$ cat config.mk
export PLATFORM = asap7
export DESIGN_NAME = bpi_flash_pkt_prog
export DESIGN_NICKNAME = d
export VERILOG_FILES = /design/src/rtl/bpi_flash_pkt_prog.sv
export SDC_FILE = /design/constraint.sdc
export NUM_CORES = 1
export LEC_CHECK = 0
export BUFFER_PORTS_ARGS = -buffer_cell BUFx4_ASAP7_75t_R
export CAP_MARGIN = 20
export CORE_AREA = 2.5 2.5 14.3 11.6
export CORNER = BC
export DETAILED_ROUTE_END_ITERATION = 7
export DIE_AREA = 0 0 16.8 14.1
export PLACE_DENSITY = 0.95
export SLEW_MARGIN = 25
export SYNTH_ARGS = -nofsm -noshare
export SYNTH_HDL_FRONTEND = slang
export SYNTH_SLANG_ARGS = --single-unit
$ cat constraint.sdc
# times in ps, capacitances in fF
create_clock -name clk_166m -period 355 [get_ports clk_166m]
set_input_delay 35.5 -clock clk_166m [delete_from_list [all_inputs] [get_ports clk_166m]]
set_output_delay 35.5 -clock clk_166m [all_outputs]
set_load 2 [all_outputs]
$ cat src/rtl/bpi_flash_pkt_prog.sv
// Programs one staged 128-word config packet from dual-port RAM into BPI flash, erasing the image region on packet 1.
// Optional read-back verify of every programmed word: define FLASH_VERIFY_EN.
//
// state      | meaning
// IDLE       | waiting for a staged packet
// CHK        | latch packet index/count, validate
// ERASE      | erase request for block blk, held until ack
// ERASE_WAIT | idle gap after an erase ack; next block or start programming
// RD         | RAM port B read of word w
// RD_LAT     | capture RAM read data
// PROG       | program request for word w, held until ack
// PROG_WAIT  | idle gap after a program ack; next word, verify or finish
// VER        | read-back request of word w, held until ack (verify build)
// VER_WAIT   | idle gap after a verify ack; next word or finish (verify build)
// CLR        | release staging RAM, report done
module bpi_flash_pkt_prog #(
   parameter int                ADDR_W           = 24,
   parameter logic [ADDR_W-1:0] BASE_ADDR        = '0,
   parameter int                ERASE_BLOCKS     = 8,
   parameter int                BLOCK_WORDS_LOG2 = 16
) (
   input  logic              clk_166m,
   input  logic              reset,
   input  logic              wr_flash_flag,
   input  logic              config_reset,
   input  logic [15:0]       pack_cnt,
   input  logic [15:0]       pack_num,
   output logic [6:0]        ram_addr,
   output logic              ram_en,
   input  logic [15:0]       ram_dout,
   output logic              flag_clr,
   output logic              fl_req,
   output logic [1:0]        fl_cmd,
   output logic [ADDR_W-1:0] fl_addr,
   output logic [15:0]       fl_wdata,
   input  logic              fl_ack,
   input  logic [15:0]       fl_rdata,
   output logic              busy,
   output logic              done,
   output logic              err
);

   localparam int BLK_W = (ERASE_BLOCKS < 2) ? 1 : $clog2(ERASE_BLOCKS + 1);

   typedef enum logic [3:0] {
      S_IDLE,
      S_CHK,
      S_ERASE,
      S_ERASE_WAIT,
      S_RD,
      S_RD_LAT,
      S_PROG,
      S_PROG_WAIT,
`ifdef FLASH_VERIFY_EN
      S_VER,
      S_VER_WAIT,
`endif
      S_CLR
   } state_t;

   state_t             state;
   state_t             state_nxt;
   logic [6:0]         w;
   logic [BLK_W-1:0]   blk;
   logic [15:0]        pc;
   logic [15:0]        pn;
   logic [15:0]        data_q;
   logic               err_pkt;
   logic               pkt_bad;
   logic               last_word;
   logic               erase_last;
   logic [ADDR_W-1:0]  erase_addr;
   logic [ADDR_W-1:0]  prog_addr;

   assign pkt_bad    = (pack_cnt == 16'd0) || (pack_cnt > pack_num);
   assign last_word  = (w == 7'd127);
   assign erase_last = (blk == BLK_W'(ERASE_BLOCKS));
   assign erase_addr = BASE_ADDR + (ADDR_W'(blk) << BLOCK_WORDS_LOG2);
   assign prog_addr  = BASE_ADDR + ((ADDR_W'(pc) - ADDR_W'(1)) << 7) + ADDR_W'(w);

`ifdef FLASH_VERIFY_EN
   state_t step_state;
   assign step_state = S_VER_WAIT;
`else
   state_t step_state;
   logic   unused_rdata;
   assign step_state   = S_PROG_WAIT;
   assign unused_rdata = ^fl_rdata;
`endif

   always_ff @(posedge clk_166m) begin
      if (reset) begin
         state   <= S_IDLE;
         w       <= '0;
         blk     <= '0;
         pc      <= '0;
         pn      <= '0;
         data_q  <= '0;
         err_pkt <= 1'b0;
         err     <= 1'b0;
      end else begin
         state <= state_nxt;
         case (state)
            S_CHK: begin
               pc      <= pack_cnt;
               pn      <= pack_num;
               w       <= '0;
               blk     <= '0;
               err_pkt <= pkt_bad;
               if (pkt_bad) err <= 1'b1;
            end
            S_ERASE: if (fl_ack) blk <= blk + BLK_W'(1);
            S_RD_LAT: data_q <= ram_dout;
`ifdef FLASH_VERIFY_EN
            S_VER: begin
               if (fl_ack && (fl_rdata != data_q)) begin
                  err_pkt <= 1'b1;
                  err     <= 1'b1;
               end
            end
`endif
            default: ;
         endcase
         if ((state == step_state) && !last_word) w <= w + 7'd1;
      end
   end

   always_comb begin
      state_nxt = state;
      case (state)
         S_IDLE:       if (wr_flash_flag) state_nxt = S_CHK;
         S_CHK:        state_nxt = pkt_bad ? S_CLR : (config_reset ? S_ERASE : S_RD);
         S_ERASE:      if (fl_ack) state_nxt = S_ERASE_WAIT;
         S_ERASE_WAIT: state_nxt = erase_last ? S_RD : S_ERASE;
         S_RD:         state_nxt = S_RD_LAT;
         S_RD_LAT:     state_nxt = S_PROG;
         S_PROG:       if (fl_ack) state_nxt = S_PROG_WAIT;
`ifdef FLASH_VERIFY_EN
         S_PROG_WAIT:  state_nxt = S_VER;
         S_VER:        if (fl_ack) state_nxt = S_VER_WAIT;
         S_VER_WAIT:   state_nxt = last_word ? S_CLR : S_RD;
`else
         S_PROG_WAIT:  state_nxt = last_word ? S_CLR : S_RD;
`endif
         S_CLR:        state_nxt = S_IDLE;
         default:      state_nxt = S_IDLE;
      endcase
   end

   always_comb begin
      ram_addr = '0;
      ram_en   = 1'b0;
      flag_clr = 1'b0;
      fl_req   = 1'b0;
      fl_cmd   = 2'b00;
      fl_addr  = '0;
      fl_wdata = '0;
      done     = 1'b0;
      busy     = (state != S_IDLE);
      case (state)
         S_ERASE: begin
            fl_req  = 1'b1;
            fl_cmd  = 2'b01;
            fl_addr = erase_addr;
         end
         S_RD: begin
            ram_en   = 1'b1;
            ram_addr = w;
         end
         S_PROG: begin
            fl_req   = 1'b1;
            fl_cmd   = 2'b00;
            fl_addr  = prog_addr;
            fl_wdata = data_q;
         end
`ifdef FLASH_VERIFY_EN
         S_VER: begin
            fl_req   = 1'b1;
            fl_cmd   = 2'b10;
            fl_addr  = prog_addr;
            fl_wdata = data_q;
         end
`endif
         S_CLR: begin
            flag_clr = 1'b1;
            done     = (pc == pn) && !err_pkt;
         end
         default: ;
      endcase
   end

endmodule

; ---- After elaboration in Yosys (flattened, before gate mapping)
; Cells that the tools add are included.
[totals]
elab_cells = 61
reg_bits = 65
in_bits = 69
out_inout_bits = 55
[op_classes]
addsub = 4
n_reduce_logical = 14
n_mux = 20
n_lt_le_gt_ge = 1
eq_ne = 14
[op_table]
columns = op, n
row1 = $pmux W24 S2, 1
row2 = $pmux W4 S8, 1
row3 = $add A24 B7 Y24, 1
row4 = $mux W4, 6
row5 = $mux W7, 3
row6 = $sub A16 B1 Y17 const B, 1
row7 = $eq A16 B16 Y1, 1
row8 = $eq A4 B3 Y1 const B, 4
row9 = $gt A16 B16 Y1, 1
row10 = $logic_not A16 Y1, 1
row11 = $mux W16, 1
row12 = $eq A4 B2 Y1 const B, 2
row13 = $eq A4 B4 Y1 const B, 2
row14 = $pmux W4 S2, 1
row15 = $add A7 B1 Y7 const B, 1
row16 = $eq A7 B7 Y1 const B, 1
row17 = $mux W3, 2
row18 = $ne A2 B2 Y1 const B, 3
row19 = $mux W1, 5
row20 = $add A4 B1 Y4 const B, 1
row21 = $eq A4 B1 Y1 const B, 1
row22 = $logic_not A4 Y1, 1
row23 = $reduce_and A2 Y1, 2
row24 = $reduce_bool A2 Y1, 2
row25 = other kinds (6), 8

; ---- Depth between registers and ports, before layout
; Gate-level depths: netlist of run 1.
[logic_depth]
ltp_word = 4
ltp_mapped = 7
depth_no_buf = 6

; ---- Worst setup path before layout of run 1
; OpenSTA, ideal clock, no wires.
[synth_timing]
kind = flip-flop to output port
startpoint = reg pc[1]
endpoint = out fl_addr[22]
stages_incl_launch_ff = 7
t_required_ps = 319.5
path_buffers = 0
setup_slack_ps = 103.2
t_arrival_ps = 216.3
cell_sequence = DFFHQNx1 -> AND5x2 -> AND5x2 -> AND5x2 -> AND3x2 -> XNOR2x1 -> AND2x4
[synth_via]
elab_chain_len = 3
[synth_lines]
columns = item, line
row1 = "start, declared", 65  ; logic [15:0] pc;
row2 = "start signal, assigned", 105  ; pc <= pack_cnt;
row3 = $sub A16 B1 Y17, 79  ; assign prog_addr = BASE_ADDR + ((ADDR_W'(pc) - ADDR_W'(1)) << 7) + ADDR_W'(w);
row4 = $add A24 B7 Y24, 79
row5 = $pmux W24 S2, 160  ; case (state)
row6 = "end, declared", 34  ; output logic [ADDR_W-1:0] fl_addr,
; Every way passes these cells.

; ---- Final worst setup path of run 1
[layout_timing]
startpoint = reg pc[0]
endpoint = out fl_addr[22]
; Same word-level chain as after synthesis.

==> results.tsv, run 1 <==
metric	value	unit
rsz0062_at_grt	no	
rr_worst_depth	5	
slew_violations	0	
holdWs	5.73	ps
io_buffers	106	
rrSetupSlack	74	ps
r2r-start	state[2]	
start_util	59.3	%
yosys.area.top_type_share	31.6	%
route.antenna.remaining_nets	0	
synthTopCellsByCount	DFFHQNx1 (65), NAND2x1 (63), OA211x2 (56), NOR2x1 (43), INVx1 (39)	
syn_nets	542	
fin_skew	3.48	ps
cts_tree	built	
synth_area	60.0	um2
drive_above_1_share	45.8	%
drv_cap	0	
yosysUniqueCellTypes	39	
drtIter0Drc	125	
max_freq	2940	MHz
yosysMostFrequentCell	DFFHQNx1	
cts_buffers	9	
yosysWarnings	1	
cp-end-kind	output port	
routabilityCongestion	0.559	
clk_pin_slew	16	ps
nets	628	
cts-root-buf	BUFx4	
synthCells	473	
grt_max_degree	41	
dpl-instance-area	70.5	um2
area_growth	21.0	%
finalHoldViolations	0	
ys_top_cells_by_area	DFFHQNx1 (32%), OA211x2 (11%), NAND2x1 (9.2%)	
vias_per_cell	7.59	
holdBufCountCts	0	
diodes	0	
synth-seq-cells	65	
crit_required	320	ps
rows	32	
ctsResizeCount	0	
yosysTopAreaCell	DFFHQNx1	
die_y	14.1	um
fin_setup_tns	0	ps
wirelength	1.52	mm
route.vias.total	4761	
die_width	16.8	um
fp.coreArea	101	um2
criticalPathCategory	reg2out	
hold_depth	2	
cts_setup_buffers	0	
route.detailed.drc	0	
status	finished clean	
dpl.hpwl	1.19	mm
final_area	72.6	um2
htreeDepth	3	
startpoint_type	register	
synth-seq-area-share	31.6	%
grt.total_usage	7.68	%
path_max_fanout	7	
worst_pin_slew	116	ps
synthArstFlopShare	0	%
die-area	237	um2
nFillCells	483	
io_pins	124	
clockBufferDepth	2	
hold_end	blk[1]	
synthFlopType	DFFHQNx1	
p_leak	47.6	nW
hold_path.class	in2reg	
maxSlewHeadroom	63.8	%
wl_per_cell	2.42	um
arrival	304	ps
grt-ovfl-total	0	
setup_violations	0	
max-vdd-ir-drop	0.00545	V
dr.pass1.iters	4	
fin_total_pwr	1.47	mW
power_density	20200	nW/um2
min_from	reset	
grt_pass1_vias	4370	
clk_latency	48	ps
fin_crit	340	ps
grt_pass1_wl	2.32	mm
post-route-period-util	95.7	%
rr_endpoint	pc[6]	
synth_area_per_cell	0.127	um2
cts_num_sinks	65	
registers in the layout, summed over array words and instances (netlist names):
| register | cells |
|---|---|
| err | 1 |
| state | 4 |
| pn | 16 |
| pc | 16 |
| data_q | 16 |
| err_pkt | 1 |
| w | 7 |
| blk | 4 |
placed cells by master (no fill, tap or decap), types with 2 or more instances in the layout:
cell type,count
AND2x2,11
AND3x1,13
AND4x1,11
AND5x1,5
AND5x2,3
AO211x2,2
AO21x1,14
AO221x1,3
AO22x1,6
AOI21x1,14
AOI22x1,2
BUFx12,2
BUFx2,2
BUFx3,2
BUFx4,115
BUFx6f,2
DFFHQNx1,65
INVx1,39
NAND2x1,63
NOR2x1,43
OA211x2,56
OA21x2,14
OA221x2,2
OA222x2,3
OAI21x1,2
OR2x2,6
OR3x1,11
OR4x1,7
XNOR2x2,28
XOR2x2,3
logic make-up (layout without fill, tap and decap cells):
kind of cell              after synthesis  after routing  share of synthesized area, %
and+or+nand+nor                       179            179                          28.1
AOI/OAI and AO/OA                     122            122                          24.4
buffers and inverters                  74            164                          7.24
DFF                                    65             65                          31.6
xor gates and xnor gates               32             32                          8.58
other                                   1              1                        0.0729
per-stage QoR:
step	cells	util (%)	setup slack, ps
2_1_floorplan	473	-	103
3_3_place_gp	612	69.7	71.5
3_5_place_dp	612	69.7	68.6
4_1_cts	627	71.7	17.0
5_1_grt	627	71.7	8.12
6_report	627	71.7	15.3
worst max-delay path, cell delays in order (launching register included):
cell      delay (ps)
DFFHQNx1          61
AND5x2            39
AND5x2            40
AND5x2            36
AND3x2            26
XNOR2x1           17
AND2x4            16
BUFx4             18
where the power goes:
group | leakage [nW] | switching, mW | internal (mW)
clock network | 1.77 | 0.0997 | 0.149
logic | 35.2 | 0.293 | 0.392
registers | 10.6 | 0.117 | 0.415
area by class of cell:
class	count	area [um2]	area share, %
Timing Repair Buffer	110	11.3	15.5
Tie cell	1	0.0437	0.0602
Multi-Input combinational cell	333	36.7	50.5
Clock buffer	15	2.08	2.87
Sequential cell	65	19.0	26.1
Inverter	39	1.71	2.35
Tap cell	64	1.87	2.57
worst max path at each step:
stage | start | to | slack [ps] | cells after the start
after floorplan | pc[1] | fl_addr[22] | 103 | 6
after global placement | pc[0] | fl_addr[22] | 72 | 7
after detailed placement | pc[0] | fl_addr[22] | 69 | 7
after CTS | pc[0] | fl_addr[22] | 17 | 7
after global routing | pc[0] | fl_addr[22] | 8 | 7
final | pc[0] | fl_addr[22] | 15 | 7
per-layer routing:
metal	up-vias	wire length (um)	track usage, %	share of wire (%)
M7	-	0	0	0
M6	0	0	0	0
M5	0	88	3.16	5.8
M4	50	232	4.64	15
M3	372	648	13.2	43
M2	2518	548	16.8	36
M1	1821	-	-	-
Power figures use the tool's default switching activity.
==> run 2: changes to the inputs <==
CORE_AREA = 2.5 2.5 14.8 12   (was 2.5 2.5 14.3 11.6)
DIE_AREA = 0 0 17.3 14.5   (was 0 0 16.8 14.1)
PLACE_DENSITY = 0.89   (was 0.95)
clock period = 350 ps   (was 355 ps; I/O delays follow)
==> results.tsv, run 2 (synthesis gave the netlist of run 1 again) <==
metric	value	unit
post-route-util	64.6	%
nets	629	
path_cells	AND5x2 > AND5x2 > AND5x2 > AND3x2 > XNOR2x1 > AND2x4 > BUFx4	
cts_num_sinks	65	
grt_pass1_wl	2.26	mm
htreeDepth	3	
max-vdd-ir-drop	0.00480	V
cts_tree	built	
preCtsSetupSlack	67.0	ps
io_pins	124	
holdBufCountCts	0	
drtIter0Drc	144	
wl_per_cell	2.35	um
grt-ovfl-total	0	
swShare	34.8	%
startpoint_type	register	
die_y	14.5	um
hold_path.class	in2reg	
reg_top3	data_q: 16 flops, pc: 16 flops, pn: 16 flops	
grt_max_degree	43	
post-route-period-util	95.8	%
crit_top_cell	AND5x2	
clockBufferDepth	2	
p_sw	0.514	mW
layout_common_cells	BUFx4 (115), DFFHQNx1 (65), NAND2x1 (63)	
clkPwrFrac	16.5	%
routabilityCongestion	0.554	
rows	34	
p_seq_share	36.1	%
die-area	251	um2
grt_pass1_vias	4350	
p_leak	47.5	nW
fin_crit	335	ps
cts_setup_buffers	0	
diodes	0	
route.detailed.drc	0	
route.antenna.remaining_nets	0	
power_density	20300	nW/um2
route.vias.total	4769	
worst_pin_slew	115	ps
vias_per_cell	7.55	
cts_buffers	9	
io_buffers	106	
cp-end-kind	output port	
fin_setup_tns	0	ps
ctsResizeCount	0	
clk_latency	47	ps
drive_above_1_share	45.9	%
wirelength	1.49	mm
slowest_stage	DFFHQNx1	
rsz0062_at_grt	no	
drv_cap	0	
crit_required	315	ps
finalHoldViolations	0	
clk_pin_slew	15	ps
slew_violations	0	
arrival	300	ps
die_width	17.3	um
cpPeakStageDelay	61	ps
grt.total_usage	7.03	%
max_freq	2980	MHz
cts-root-buf	BUFx4	
path_max_fanout	7	
dr.pass1.iters	3	
maxSlewHeadroom	64.2	%
crit_family	simple AND/OR/NAND/NOR gates	
setup_ws	14.8	ps
area_growth	21.1	%
fp.coreArea	113	um2
status	finished clean	
fin_skew	3.07	ps
criticalPathCategory	reg2out	
setup_violations	0	
combPwrFrac	47.4	%
layout_commonest_cell	BUFx4	
p_int	0.962	mW
cp.buffers_inverters	1	
start_util	53.3	%
dpl.hpwl	1.17	mm
-- run 2: routing by layer --
metal  track usage [%]  routed length (um)
M3                11.8                 613
M6                   0                   0
M2                15.8                 568
M4                3.98                 211
M7                   0                   0
M5                3.11                  93
-- run 2: power by group through the flow --
stage                     logic, mW  clock network (mW)  registers, mW
after floorplan               0.632                   0          0.511
after global placement        0.684                   0          0.540
after detailed placement      0.692                   0          0.542
after CTS                     0.696               0.245          0.532
after global routing          0.726               0.253          0.539
final                         0.700               0.244          0.533
-- run 2: path summary, 6_finish.rpt --
kind / end / cells past startpoint / from / slack, ps
setup / recovery: fl_addr[22] / 7 / pc[0] / 15
hold / removal: blk[1] / 2 / reset / 6
setup reg to reg: pc[5] / 6 / state[2] / 104
hold reg to reg: err / 1 / err / 46
-- run 2: worst reg2reg max path, delay by kind of cell, from the launching register on --
kind	cells	stage delay (ps)
simple gates	2	87
flops	1	37
buf+inv	3	94
compound gates	1	21
-- run 2: final cells by class --
cell class / instances / area, um2
Inverter: 39 / 1.71
Sequential cell: 65 / 19.0
Tap cell: 68 / 1.98
Multi-Input combinational cell: 333 / 36.7
Fill cell: 574 / 39.8
Clock buffer: 15 / 2.01
Tie cell: 1 / 0.0437
Timing Repair Buffer: 111 / 11.3
-- run 2: stage by stage --
stage	hold slack [ps]	instance area (um2)	instances	total power [mW]
after floorplan	43.3	60.0	473	1.14
after detailed placement	45.5	70.7	617	1.23
after CTS	4.78	72.7	632	1.47
after global routing	4.13	72.7	632	1.52
final	6.07	72.7	632	1.48
after global placement	45.2	70.7	617	1.22
==> run 3: changes to the inputs <==
MAX_ROUTING_LAYER = M5   (was unset)
==> results.tsv, run 3 (synthesis gave the netlist of run 1 again) <==
metric	value	unit
p_leak	48.1	nW
clkPwrFrac	18.7	%
drtIter0Drc	172	
power_density	20600	nW/um2
holdBufCountCts	0	
cp.buffers_inverters	1	
cts_num_sinks	65	
start_util	53.3	%
cpPeakStageDelay	62	ps
path_max_fanout	7	
path_cells	AND5x2 > AND5x2 > AND5x2 > AND3x2 > XNOR2x1 > AND2x4 > BUFx4	
finalHoldViolations	0	
crit_family	simple AND/OR/NAND/NOR gates	
slew_violations	0	
route.vias.total	4811	
regArea	19.0	um2
fin_setup_tns	0	ps
max_freq	2960	MHz
final_area	73.4	um2
crit_required	315	ps
layout_commonest_cell	BUFx4	
cts_tree	built	
swShare	34.6	%
die-area	251	um2
status	finished clean	
grt_max_degree	33	
p_sw	0.523	mW
r2r-start	state[2]	
grt_pass1_vias	4254	
worst_pin_slew	118	ps
die_width	17.3	um
p_seq_share	35.2	%
nets	630	
startpoint_type	register	
min_from	reset	
cts_buffers	9	
dr.pass1.iters	4	
diodes	0	
layout_common_cells	BUFx4 (115), DFFHQNx1 (65), NAND2x1 (63)	
crit_top_cell	AND5x2	
nFillCells	563	
clk_pin_slew	17	ps
maxSlewHeadroom	63.1	%
grt_pass1_wl	2.27	mm
grt-ovfl-total	0	
ctsResizeCount	0	
wl_per_cell	2.32	um
drv_cap	0	
arrival	303	ps
cts_setup_buffers	0	
fin_crit	338	ps
clockBufferDepth	2	
combPwrFrac	46.1	%
routabilityCongestion	0.631	
drive_above_1_share	46.1	%
multi_input_area	36.7	um2
post-route-period-util	96.4	%
rsz0062_at_grt	no	
hold_path.class	in2reg	
critPathLaunch	pc[0]	
route.detailed.drc	0	
dp.cells	618	
htreeDepth	3	
area_growth	22.3	%
grt.total_usage	9.16	%
slowest_stage	DFFHQNx1	
max-vdd-ir-drop	0.00564	V
criticalPathCategory	reg2out	
reg_top3	data_q: 16 flops, pc: 16 flops, pn: 16 flops	
fin_skew	2.86	ps
dpl.hpwl	1.18	mm
clk_latency	48	ps
cts-root-buf	BUFx4	
p_int	0.988	mW
dpl-instance-area	70.8	um2
rows	34	
die_y	14.5	um
io_pins	124	
cp-end-kind	output port	
setup_violations	0	
fp.coreArea	113	um2
wirelength	1.47	mm
vias_per_cell	7.59	
route.antenna.remaining_nets	0	
io_buffers	106	
final_cells	634	
==> run 3: changes by cell type in the layout (fill, tap and decap cells not counted) <==
| cell | delta |
|---|---|
| BUFx2 | -1 |
| BUFx24 | +1 |
| BUFx3 | +1 |
| BUFx4f | -2 |
| CKINVDCx5p33 | +1 |
| INVx3 | +2 |
==> run 3: stage by stage <==
step                worst slack [ps]  power, mW  util (%)  hold slack (ps)
finish                          12.5       1.51      65.2             5.76
CTS                             13.7       1.51      65.2             4.57
detailed placement              66.5       1.23      62.9             47.6
floorplan                       98.7       1.14         -             43.3
global placement                68.8       1.22      62.9             46.6
global route                    5.71       1.56      65.2             2.87
==> run 3: layer usage <==
layer	up-vias	global-route usage (%)	wire length, um
M4	60	3.68	202
M7	-	-	0
M1	1826	-	-
M2	2566	16.2	575
M5	0	2.84	85
M3	359	11.9	607
M6	0	-	0
==> run 3: power groups by stage <==
stage                     Sequential (mW)  Clock [mW]  Combinational, mW
final                               0.532       0.282              0.697
after global routing                0.538       0.293              0.724
after CTS                           0.531       0.283              0.696
after detailed placement            0.542           0              0.693
after global placement              0.539           0              0.685
after floorplan                     0.511           0              0.632
==> run 3: final timing paths <==
path                                     to  slack (ps)  cells past startpoint
worst max-delay path            fl_addr[22]          12                      7
worst min-delay path                 blk[1]           6                      2
worst max register to register       pn[10]         112                      6
worst min register to register          err          48                      1
==> run 3: final cells by class <==
type / instances / area share, %
multi-input combinational: 333 / 50.0
sequential: 65 / 25.8
timing repair buffer: 112 / 15.5
clock buffer: 13 / 2.92
tap: 68 / 2.70
inverter: 39 / 2.32
clock inverter: 3 / 0.636
tie: 1 / 0.0596
